`config.mk`:
```
export PLATFORM = asap7
export DESIGN_NAME = sipo_rx_flat
export DESIGN_NICKNAME = d
export VERILOG_FILES = /design/src/rtl/sipo_rx_if.sv /design/src/rtl/sipo_rx.sv /design/src/flat_wrapper.sv
export SDC_FILE = /design/constraint.sdc
export NUM_CORES = 1
export LEC_CHECK = 0
export ABC_AREA = 1
export BUFFER_PORTS_ARGS = -buffer_cell BUFx3_ASAP7_75t_R
export CAP_MARGIN = 20
export CORE_MARGIN = 1
export CORE_UTILIZATION = 35
export CORNER = WC
export CTS_CLUSTER_DIAMETER = 10
export DETAILED_ROUTE_END_ITERATION = 12
export GPL_ROUTABILITY_DRIVEN = 1
export SETUP_SLACK_MARGIN = 20.0
export SYNTH_ARGS = -nofsm -noshare
export SYNTH_HDL_FRONTEND = slang
export SYNTH_SLANG_ARGS = --single-unit
```
`constraint.sdc`:
```
# times in ps, capacitances in fF
create_clock -name clk -period 1320 [get_ports clk]
set_clock_uncertainty 5 [all_clocks]
set_input_delay 264 -clock clk [delete_from_list [all_inputs] [get_ports clk]]
set_output_delay 264 -clock clk [all_outputs]
set_load 10 [all_outputs]
```
`src/rtl/sipo_rx_if.sv`:
```
// Signal bundle between the serial line side and the UART receiver.
// The receiver takes the slave modport; the line driver / consumer side takes master.
interface sipo_rx_if;
   logic       data_in;
   logic [1:0] parity_type;
   logic [7:0] data_out;
   logic       rx_active;
   logic       rx_done;
   logic       parity_error;
   logic       stop_error;

   modport master (
      output data_in, parity_type,
      input  data_out, rx_active, rx_done, parity_error, stop_error
   );

   modport slave (
      input  data_in, parity_type,
      output data_out, rx_active, rx_done, parity_error, stop_error
   );
endinterface

```
`src/rtl/sipo_rx.sv`:
```
// Oversampling UART receiver for the 11-bit piso frame (start, D0..D7, parity, stop).
// Samples each bit at mid-period, checks parity/stop and strobes rx_done for one cycle.
module sipo_rx #(
   parameter int OVERSAMPLE = 16
) (
   input logic      clk,
   input logic      rst,
   sipo_rx_if.slave bus
);
   localparam int TW = $clog2(OVERSAMPLE);
   localparam logic [TW-1:0] HALF_LAST = TW'(OVERSAMPLE / 2 - 1);
   localparam logic [TW-1:0] FULL_LAST = TW'(OVERSAMPLE - 1);

   typedef enum logic [2:0] {IDLE, START, DATA, PARITY, STOP} state_t;

   state_t        state, state_next;
   logic          rx_meta, rx_s;
   logic [TW-1:0] tick;
   logic [2:0]    bit_idx;
   logic [7:0]    shift_reg;
   logic [1:0]    par_mode;
   logic          par_err_pend;
   logic          armed;
   logic          sample;
   logic [7:0]    data_q;
   logic          done_q, perr_q, serr_q;

   always_ff @(posedge clk or posedge rst) begin
      if (rst) begin
         rx_meta <= 1'b1;
         rx_s    <= 1'b1;
      end else begin
         rx_meta <= bus.data_in;
         rx_s    <= rx_meta;
      end
   end

   always_ff @(posedge clk or posedge rst) begin
      if (rst) state <= IDLE;
      else     state <= state_next;
   end

   // armed blocks re-triggering on a line still low after a break frame
   always_comb begin
      state_next = state;
      sample     = 1'b0;
      case (state)
         IDLE: begin
            if (!rx_s && armed) state_next = START;
         end
         START: begin
            if (tick == HALF_LAST) begin
               sample     = 1'b1;
               state_next = rx_s ? IDLE : DATA;
            end
         end
         DATA: begin
            if (tick == FULL_LAST) begin
               sample = 1'b1;
               if (bit_idx == 3'd7) state_next = PARITY;
            end
         end
         PARITY: begin
            if (tick == FULL_LAST) begin
               sample     = 1'b1;
               state_next = STOP;
            end
         end
         STOP: begin
            if (tick == FULL_LAST) begin
               sample     = 1'b1;
               state_next = IDLE;
            end
         end
         default: state_next = IDLE;
      endcase
   end

   always_ff @(posedge clk or posedge rst) begin
      if (rst) begin
         tick         <= '0;
         bit_idx      <= 3'd0;
         shift_reg    <= 8'h00;
         par_mode     <= 2'b00;
         par_err_pend <= 1'b0;
         armed        <= 1'b1;
         data_q       <= 8'h00;
         done_q       <= 1'b0;
         perr_q       <= 1'b0;
         serr_q       <= 1'b0;
      end else begin
         done_q <= 1'b0;
         if (state == IDLE) tick <= '0;
         else               tick <= sample ? '0 : tick + 1'b1;

         case (state)
            IDLE: begin
               if (rx_s) armed <= 1'b1;
            end
            START: begin
               if (sample && !rx_s) begin
                  par_mode <= bus.parity_type;
                  bit_idx  <= 3'd0;
               end
            end
            DATA: begin
               if (sample) begin
                  shift_reg <= {rx_s, shift_reg[7:1]};
                  bit_idx   <= bit_idx + 3'd1;
               end
            end
            PARITY: begin
               if (sample) begin
                  case (par_mode)
                     2'b01:   par_err_pend <= ~(^{shift_reg, rx_s});
                     2'b10:   par_err_pend <= ^{shift_reg, rx_s};
                     default: par_err_pend <= 1'b0;
                  endcase
               end
            end
            STOP: begin
               if (sample) begin
                  data_q <= shift_reg;
                  perr_q <= par_err_pend;
                  serr_q <= ~rx_s;
                  done_q <= 1'b1;
                  armed  <= rx_s;
               end
            end
            default: ;
         endcase
      end
   end

   assign bus.data_out     = data_q;
   assign bus.rx_done      = done_q;
   assign bus.parity_error = perr_q;
   assign bus.stop_error   = serr_q;
   assign bus.rx_active    = (state != IDLE);
endmodule
```
`src/flat_wrapper.sv`:
```
// flat-port wrapper written by rule: the top's interface ports become plain ports
module sipo_rx_flat 
#(
   parameter int OVERSAMPLE = 16
)
  (clk, rst, bus_data_in, bus_parity_type, bus_data_out, bus_rx_active, bus_rx_done, bus_parity_error, bus_stop_error);
  sipo_rx_if bus_i ();
  input logic clk;
  input logic rst;
  input wire logic [$bits(bus_i.data_in)-1:0] bus_data_in;
  input wire logic [$bits(bus_i.parity_type)-1:0] bus_parity_type;
  output wire logic [$bits(bus_i.data_out)-1:0] bus_data_out;
  output wire logic [$bits(bus_i.rx_active)-1:0] bus_rx_active;
  output wire logic [$bits(bus_i.rx_done)-1:0] bus_rx_done;
  output wire logic [$bits(bus_i.parity_error)-1:0] bus_parity_error;
  output wire logic [$bits(bus_i.stop_error)-1:0] bus_stop_error;
  assign bus_i.data_in = bus_data_in;
  assign bus_i.parity_type = bus_parity_type;
  assign bus_data_out = bus_i.data_out;
  assign bus_rx_active = bus_i.rx_active;
  assign bus_rx_done = bus_i.rx_done;
  assign bus_parity_error = bus_i.parity_error;
  assign bus_stop_error = bus_i.stop_error;
  sipo_rx #(.OVERSAMPLE(OVERSAMPLE)) u_core (.clk(clk), .rst(rst), .bus(bus_i));
endmodule
```
==> results of run 1 <==
## logic make-up (layout without fill, tap and decap cells)
group / count (synthesis) / count (layout)
DFF: 35 / 35
buffers and inverters: 46 / 67
other: 1 / 35
AOI/OAI and AO/OA: 45 / 45
and+or+nand+nor: 60 / 60
xor gates and xnor gates: 8 / 8
## final cells by class
type | instances | area, sq um
tap | 64 | 1.87
inverter | 42 | 1.88
multi-input combinational | 113 | 11.5
sequential | 35 | 13.3
clock inverter | 1 | 0.0875
timing repair buffer | 17 | 1.47
tie | 35 | 1.53
clock buffer | 7 | 0.642
fill | 420 | 43.3
## synthesized netlist by cell type, types with 2 or more instances
master,number
XNOR2x2,2
NAND2x1,14
AND3x1,6
BUFx3,2
INVx1,41
XOR2x2,6
AOI21x1,4
NOR2x1,29
DFFASRHQNx1,35
AO21x1,20
AND2x2,5
NAND3x1,3
OA21x2,3
OAI21x1,13
## per-layer routing
metal,GRT usage,vias up,wire length [microns]
M1,-,672,-
M2,0.103,938,174
M3,0.0865,44,192
M4,0.0171,13,25
M5,0.0200,0,15
M6,0,0,0
M7,0,-,0
## final timing paths
check / start / to / slack, ps / cells after the start
max: u_core.state[2]$_DFFE_PP0P_ / bus_rx_active / 687 / 3
min: u_core.rx_meta$_DFF_PP1_ / u_core.rx_s$_DFF_PP1_ / 52 / 1
max reg2reg: u_core.state[1]$_DFFE_PP0P_ / u_core.bit_idx[0]$_DFFE_PP0P_ / 821 / 7
min reg2reg: u_core.rx_meta$_DFF_PP1_ / u_core.rx_s$_DFF_PP1_ / 52 / 1
max in group asynchronous: rst / u_core.armed$_DFFE_PP1P_ / 971 / 2
min in group asynchronous: rst / u_core.bus.data_out[6]$_DFFE_PP0P_ / 228 / 2
## power by group
group	total [mW]	leakage, nW	internal, mW	switching (mW)
clock	0.0149	11.3	0.00639	0.00852
sequential	0.0180	68.7	0.0168	0.00114
combinational	0.0125	258	0.00440	0.00785
## metrics by stage
step	instance area [sq um]	hold slack [ps]	cells	utilization
floorplan	28.6	62.2	229	-
global placement	31.6	63.5	306	0.417
detailed placement	31.6	63.3	306	0.417
CTS	32.3	51.8	314	0.427
global route	32.3	53.3	314	0.427
finish	32.3	51.7	314	0.427
==> flow_summary.toml, run 1 <==
[logic_synthesis]
synth_comb_area_leader = "simple AND/OR/NAND/NOR gates"
synth_fa_ha_area_frac = 0
ys_seq_area_frac = 0.490
synth-xor-area-share = 0.0473
synthDistinctLibCells = 26
avgSynthCellArea_sq_um = 0.139
syn_area_sq_um = 27.1
synth_compound_gate_area_share = 0.173
synthFlopType = "DFFASRHQNx1"
yosysTopAreaCell = "DFFASRHQNx1"
synth_top_cell_area_share = 0.490
synthSimpleGateAreaFrac = 0.205
synth-seq-cells = 35
synthTopCellsByArea = "DFFASRHQNx1 (49%), NOR2x1 (9.4%), INVx1 (6.6%)"
synthCells = 195
async_reset_ff_frac = 1.00
yosys_warnings = 1

[worst_setup_path]
cp_data_arrival_time_ps = 364
critical_path.max_fanout = 6
cp_slowest_stage_delay_ps = 127
critPathSlowestCell = "DFFASRHQNx1"
path_buf_inv = 1
endpoint_kind = "output pin"
crit_chain = "AND2x2 > NAND2x1 > BUFx3"
required_ps = 1051
cp_top_family = "flip-flops"
crit_type = "reg -> out"
crit_path_start_kind = "flop"

[sta]
drv_slew = 0
finalCritPeriodShare = 0.480
setup_violations = 0
maxSlewHeadroom = 0.235
max_freq_mhz = 1580
finalSetupTns_ps = 0
fin_ws_ps = 687
hold_viol_final = 0
period_needed_ps = 633
tightest_slew_ps = 245
rsz0062_at_grt = "false"

[floorplanning]
coreArea_sq_um = 75.6
io_pins = 17
chipHeight_microns = 10.8
row_count = 32
start_util = 0.359
die_x_microns = 10.8
design.die.area_sq_um = 117

[detailed_routing]
remaining_drc_errors = 0
dr.pass1.iters = 3
wirelength_microns = 407
routedWlPerCell_microns = 1.30
viasPerCell = 5.31
postRouteAntennaNets = 0
drt_iter0_markers = 44
num_vias = 1667

[run_status]
outcome = "completed"

[cts]
clk_pin_slew_ps = 54
cts_tree = "done"
htreeDepth = 2
clk_path_buf_depth = 2
postCtsHoldBufs = 0
cts_root_buffer = "BUFx2"
insertion_delay_ps = 79
cts_setup_buffers = 0
numCtsBuffers = 5
cts.repair.resized = 0
cts_sinks = 35

[cells_and_area]
drive_gt1_frac = 0.188
nets = 254
final_common_cell = "INVx1"
insertedDiodeCount = 0
final_cell_mix = "INVx1 (40), DFFASRHQNx1 (35), TIEHIx1 (35)"
synthToLayoutAreaGrowth_pct = 19.1

[power]
power_leakage_nw = 338
p_per_area_mw_per_mm2 = 1410
finalPower_mw = 0.0454
vdd_drop_max_v = 0.000406

[grt]
first_global_vias = 1514
grt_start_max_net_pins = 36
gr-usage-all-layers = 0.0460
overflow = 0
grt_pass1_wl_microns = 671

[worst_hold_path]
hp-class = "reg -> reg"

[place]
place_ws_ps = 779
io_buffers = 16
dp_hpwl_microns = 284
gp_congestion = 0.546

[flow_run]
max-cap-violations = 0
Note: power is estimated with default switching activity, not from simulation.
==> inputs of run 2 (changes only) <==
--- a/config.mk
+++ b/config.mk
@@ -5,7 +5,7 @@
 export SDC_FILE = /design/constraint.sdc
 export NUM_CORES = 1
 export LEC_CHECK = 0
-export ABC_AREA = 1
+export ABC_AREA = 0
 export BUFFER_PORTS_ARGS = -buffer_cell BUFx3_ASAP7_75t_R
 export CAP_MARGIN = 20
 export CORE_MARGIN = 1
==> constraint.sdc (replaced) <==
# times in ps, capacitances in fF
create_clock -name clk -period 650 [get_ports clk]
set_clock_uncertainty 5 [all_clocks]
set_input_delay 130 -clock clk [delete_from_list [all_inputs] [get_ports clk]]
set_output_delay 130 -clock clk [all_outputs]
set_load 10 [all_outputs]
==> run 2 against run 1 <==
  * Flip-flop and latch count is the same
  * Global-route usage is 0.12 points lower
  * Die area fell by 2.7%
  * Sequential share of layout area rose by 2.0 points
  * Area after synthesis down 3.3%
  * Combinational power is 100% higher
  * Final cell count is 8.9% lower
  * Clock-buffer cell count fell by 1
  * Clock power rose by 100%
  * Sequential power up 110%
  * Power rose by 100%
  * Wire length fell by 3.7%
  * Critical endpoint unchanged
==> flow_summary.toml, run 2 <==
[cells_and_area]
final_cell_mix = "DFFASRHQNx1 (35), TIEHIx1 (35), NAND2x1 (20), INVx1 (20)"
final_area_sq_um = 30.8
synthToLayoutAreaGrowth_pct = 17.6
insertedDiodeCount = 0
nets = 228
drive_gt1_frac = 0.295
finalNonFillerCells = 286
utilization = 0.429

[power]
share_comb_of_total_power = 0.269
p_per_area_mw_per_mm2 = 3020
clock_power_share = 0.325
finalPower_mw = 0.0929
sw_frac_of_total = 0.386
seqPwrFrac = 0.407
vdd_drop_max_v = 0.000764
switchingPower_mw = 0.0358
power_leakage_nw = 342
intPower_mw = 0.0567

[logic_synthesis]
synth_comb_area_leader = "simple AND/OR/NAND/NOR gates"
synthFlopType = "DFFASRHQNx1"
ys_seq_area_frac = 0.506
yosys.cell_count.top_type = "DFFASRHQNx1"
avgSynthCellArea_sq_um = 0.152
yosysTopAreaCell = "DFFASRHQNx1"
synth-xor-area-share = 0.0612
synthSimpleGateAreaFrac = 0.198
syn_area_sq_um = 26.2
yosys_warnings = 1
synthTopCellsByArea = "DFFASRHQNx1 (51%), NAND2x1 (6.7%), OA21x2 (6.2%)"
synthDistinctLibCells = 25
async_reset_ff_frac = 1.00
synthCells = 172
synth_fa_ha_area_frac = 0
netlist_top_cells_count = "DFFASRHQNx1 (35), INVx1 (21), NAND2x1 (20), OA21x2 (16), AND3x1 (12)"
synth-seq-cells = 35
synth_compound_gate_area_share = 0.157
synth_top_cell_area_share = 0.506

[floorplanning]
chipHeight_microns = 10.7
start_util = 0.365
coreArea_sq_um = 71.9
die_x_microns = 10.7
row_count = 31
design.die.area_sq_um = 113
io_pins = 17

[place]
postPlaceCellArea_sq_um = 30.1
place_ws_ps = 124
dp_hpwl_microns = 290
io_buffers = 16
gp_congestion = 0.487
placed_cells = 278

[cts]
cts_root_buffer = "BUFx2"
numCtsBuffers = 5
cts_tree = "done"
clk_path_buf_depth = 2
postCtsHoldBufs = 0
insertion_delay_ps = 78
cts.repair.resized = 0
cts_sinks = 35
cts_setup_buffers = 0
clk_pin_slew_ps = 54
htreeDepth = 2

[sta]
fin_ws_ps = 110
finalSetupTns_ps = 0
maxSlewHeadroom = 0.249
period_needed_ps = 540
rsz0062_at_grt = "false"
setup_violations = 0
tightest_slew_ps = 240
max_freq_mhz = 1850
worst_hold_slack_ps = 34.8
drv_slew = 0
finalCritPeriodShare = 0.830
hold_viol_final = 0

[worst_setup_path]
endpoint_kind = "output pin"
required_ps = 515
worstSetupPathDepth = 3
crit_type = "reg -> out"
path_buf_inv = 1
crit_path_start_kind = "flop"
reg2reg_slack_ps = 118
cp_top_family = "flip-flops"
r2r-start = "u_core.tick[3]$_DFF_PP0_"
cp_data_arrival_time_ps = 405
cp_slowest_stage_delay_ps = 146
critPathSlowestCell = "DFFASRHQNx1"
rr_worst_depth = 4
crit_start = "u_core.state[2]$_DFFE_PP0P_"
crit_chain = "AND2x2 > NAND2x1 > BUFx3"
critical_path.max_fanout = 12

[worst_hold_path]
whs_path_depth = 1
hp-start = "bus_data_in"
hp-class = "in -> reg"

[grt]
gr-usage-all-layers = 0.0448
grt_pass1_wl_microns = 644
overflow = 0
grt_start_max_net_pins = 27
first_global_vias = 1326

[detailed_routing]
routedWlPerCell_microns = 1.37
drt_iter0_markers = 53
wirelength_microns = 392
remaining_drc_errors = 0
viasPerCell = 5.54
dr.pass1.iters = 2
num_vias = 1584
postRouteAntennaNets = 0

[run_status]
outcome = "completed"

[flow_run]
max-cap-violations = 0
-- run 2: final cells by class --
class | count | area (sq um)
well taps | 62 | 1.81
repair buffers | 19 | 1.62
fillers | 409 | 41.1
clock inverters | 2 | 0.175
clock buffers | 6 | 0.569
multi-input cells | 106 | 10.9
tie cells | 35 | 1.53
inverters | 21 | 0.933
flip-flops and latches | 35 | 13.3
-- run 2: metal layers --
metal	track usage	wire length, microns	vias up
M4	0.0191	31	9
M5	0.0131	10	0
M7	0	0	-
M2	0.115	177	893
M6	0	0	0
M3	0.0744	173	56
M1	-	-	626
-- run 2: cell families (layout without fill, tap and decap cells) --
| family | Yosys count | after routing |
|---|---|---|
| xor+xnor | 10 | 10 |
| other cells | 1 | 35 |
| flops | 35 | 35 |
| compound gates | 39 | 39 |
| buf+inv | 30 | 48 |
| simple gates | 57 | 57 |
-- run 2: final timing paths --
kind / to
setup / recovery: bus_rx_active
setup reg to reg: u_core.bus.data_out[4]$_DFFE_PP0P_
max in group asynchronous: u_core.state[1]$_DFFE_PP0P_
min in group asynchronous: u_core.bus.data_out[6]$_DFFE_PP0P_
hold reg to reg: u_core.rx_s$_DFF_PP1_
hold / removal: u_core.rx_meta$_DFF_PP1_
-- run 2: worst reg2reg max path, stage by stage (launching register included) --
cell and delay, ps:
DFFASRHQNx1 130, OR4x2 97, OR4x2 85, INVx1 117
OA21x2 72
-- run 2: power by group through the flow --
stage          clock, mW  sequential, mW  combinational, mW
2_1_floorplan          0          0.0372             0.0246
3_3_place_gp           0          0.0388             0.0249
3_5_place_dp           0          0.0388             0.0249
4_1_cts           0.0308          0.0378             0.0250
5_1_grt           0.0321          0.0382             0.0261
6_report          0.0302          0.0378             0.0250
==> inputs of run 3 (changes only) <==
==> constraint.sdc (replaced) <==
# times in ps, capacitances in fF
create_clock -name clk -period 430 [get_ports clk]
set_clock_uncertainty 5 [all_clocks]
set_input_delay 86 -clock clk [delete_from_list [all_inputs] [get_ports clk]]
set_output_delay 86 -clock clk [all_outputs]
set_load 10 [all_outputs]
==> run 3 against run 2 <==
  * Core utilization is 3.0 points higher
  * Final cell count is 9.1% higher
  * Worst hold slack worse by 21 ps
  * Via count is 8.5% higher
  * Clock-buffer cell count stayed put
  * Critical path type is now reg -> reg
==> flow_summary.toml, run 3 (synthesis gave the netlist of run 2 again) <==
[run_status]
outcome = "completed"

[worst_setup_path]
cp_top_family = "simple AND/OR/NAND/NOR gates"
path_buf_inv = 0
required_ps = 505
critical_path.max_fanout = 6
cp_data_arrival_time_ps = 478
cp_common_cell = "OR4x2"
worstSetupPathDepth = 5
crit_chain = "OR4x2 > OR4x2 > OR3x1 > AO21x1 > AND3x2"
crit_path_start_kind = "flop"
crit_type = "reg -> reg"
critPathSlowestCell = "DFFASRHQNx1"
rr_worst_depth = 5
cp_slowest_stage_delay_ps = 111
endpoint_kind = "flop"

[grt]
first_global_vias = 1602
grt_start_max_net_pins = 21
grt_pass1_wl_microns = 701
gr-usage-all-layers = 0.0490
overflow = 0

[cts]
cts_root_buffer = "BUFx2"
clk_pin_slew_ps = 57
htreeDepth = 2
cts_sinks = 35
numCtsBuffers = 5
cts_tree = "done"
clk_path_buf_depth = 2
insertion_delay_ps = 79

[sta]
maxSlewHeadroom = 0.635
rsz0062_at_grt = "true"
drv_slew = 0
hold_viol_final = 0
period_needed_ps = 403
max_freq_mhz = 2480
tightest_slew_ps = 117
setup_violations = 0
finalCritPeriodShare = 0.937
worst_hold_slack_ps = 14.0

[detailed_routing]
drt_iter0_markers = 32
wirelength_microns = 428
routedWlPerCell_microns = 1.37
viasPerCell = 5.51
remaining_drc_errors = 0
dr.pass1.iters = 3
postRouteAntennaNets = 0
num_vias = 1719

[cells_and_area]
drive_gt1_frac = 0.380
insertedDiodeCount = 0
final_area_sq_um = 33.0
synthToLayoutAreaGrowth_pct = 25.9
final_cell_mix = "DFFASRHQNx1 (35), TIEHIx1 (35), BUFx2 (30)"
finalNonFillerCells = 312
nets = 254
fillerInstances = 418

[power]
finalPower_mw = 0.150
p_per_area_mw_per_mm2 = 4560
power_leakage_nw = 389
sw_frac_of_total = 0.384
clock_power_share = 0.309
share_comb_of_total_power = 0.335
seqPwrFrac = 0.356
intPower_mw = 0.0923
vdd_drop_max_v = 0.00122
switchingPower_mw = 0.0578

[floorplanning]
design.die.area_sq_um = 113
die_x_microns = 10.7
chipHeight_microns = 10.7
start_util = 0.365
row_count = 31
io_pins = 17
coreArea_sq_um = 71.9

[place]
postPlaceCellArea_sq_um = 31.1
io_buffers = 16
dp_hpwl_microns = 301
placed_cells = 291
gp_congestion = 0.509

[worst_hold_path]
hp-class = "in -> async"

[flow_run]
max-cap-violations = 0
-- run 3: power groups by stage --
stage	sequential, mW	combinational, mW	clock (mW)
floorplan	0.0561	0.0371	0
global placement	0.0580	0.0404	0
detailed placement	0.0580	0.0399	0
CTS	0.0536	0.0478	0.0477
global route	0.0540	0.0525	0.0493
finish	0.0536	0.0504	0.0465
-- run 3: stage by stage --
stage	util	TNS, ps	worst slack (ps)
finish	0.459	0	27.0
global route	0.459	0	16.3
CTS	0.453	0	14.5
detailed placement	0.432	-66.1	-7.90
global placement	0.432	-36.2	-4.54
floorplan	-	0	9.29
-- run 3: layer usage --
metal,up-vias,track usage,wire [microns],part of all wire
M1,678,-,-,-
M2,966,0.106,177,0.41
M3,63,0.0986,208,0.49
M4,12,0.0126,29,0.068
M5,0,0.0221,13,0.030
M6,0,0,0,0
M7,-,0,0,0
-- run 3: timing repair --
item,CTS,global route
resized for setup,4,4
setup buffers,8,4
setup endpoints to repair,17,15
hold buffers,1,0
pin swaps,2,8
endpoints found under the hold margin,1,0
-- run 3: final timing paths --
path	slack (ps)	end	from
setup / recovery	27	u_core.par_err_pend$_DFFE_PP0P_	u_core.tick[0]$_DFF_PP0_
hold / removal	14	u_core.shift_reg[4]$_DFFE_PP0P_	rst
setup reg to reg	27	u_core.par_err_pend$_DFFE_PP0P_	u_core.tick[0]$_DFF_PP0_
hold reg to reg	62	u_core.rx_s$_DFF_PP1_	u_core.rx_meta$_DFF_PP1_
max in group asynchronous	284	u_core.bit_idx[1]$_DFFE_PP0P_	rst
min in group clk	15	u_core.rx_meta$_DFF_PP1_	bus_data_in
-- run 3: cell type report --
type	instances	area (sq um)	area share
Clock inverter	2	0.175	0.00530
Clock buffer	6	0.569	0.0172
Tap cell	62	1.81	0.0548
Inverter	21	0.991	0.0300
Tie cell	35	1.53	0.0464
Multi-Input combinational cell	106	11.0	0.334
Sequential cell	35	13.3	0.402
Timing Repair Buffer	45	3.63	0.110
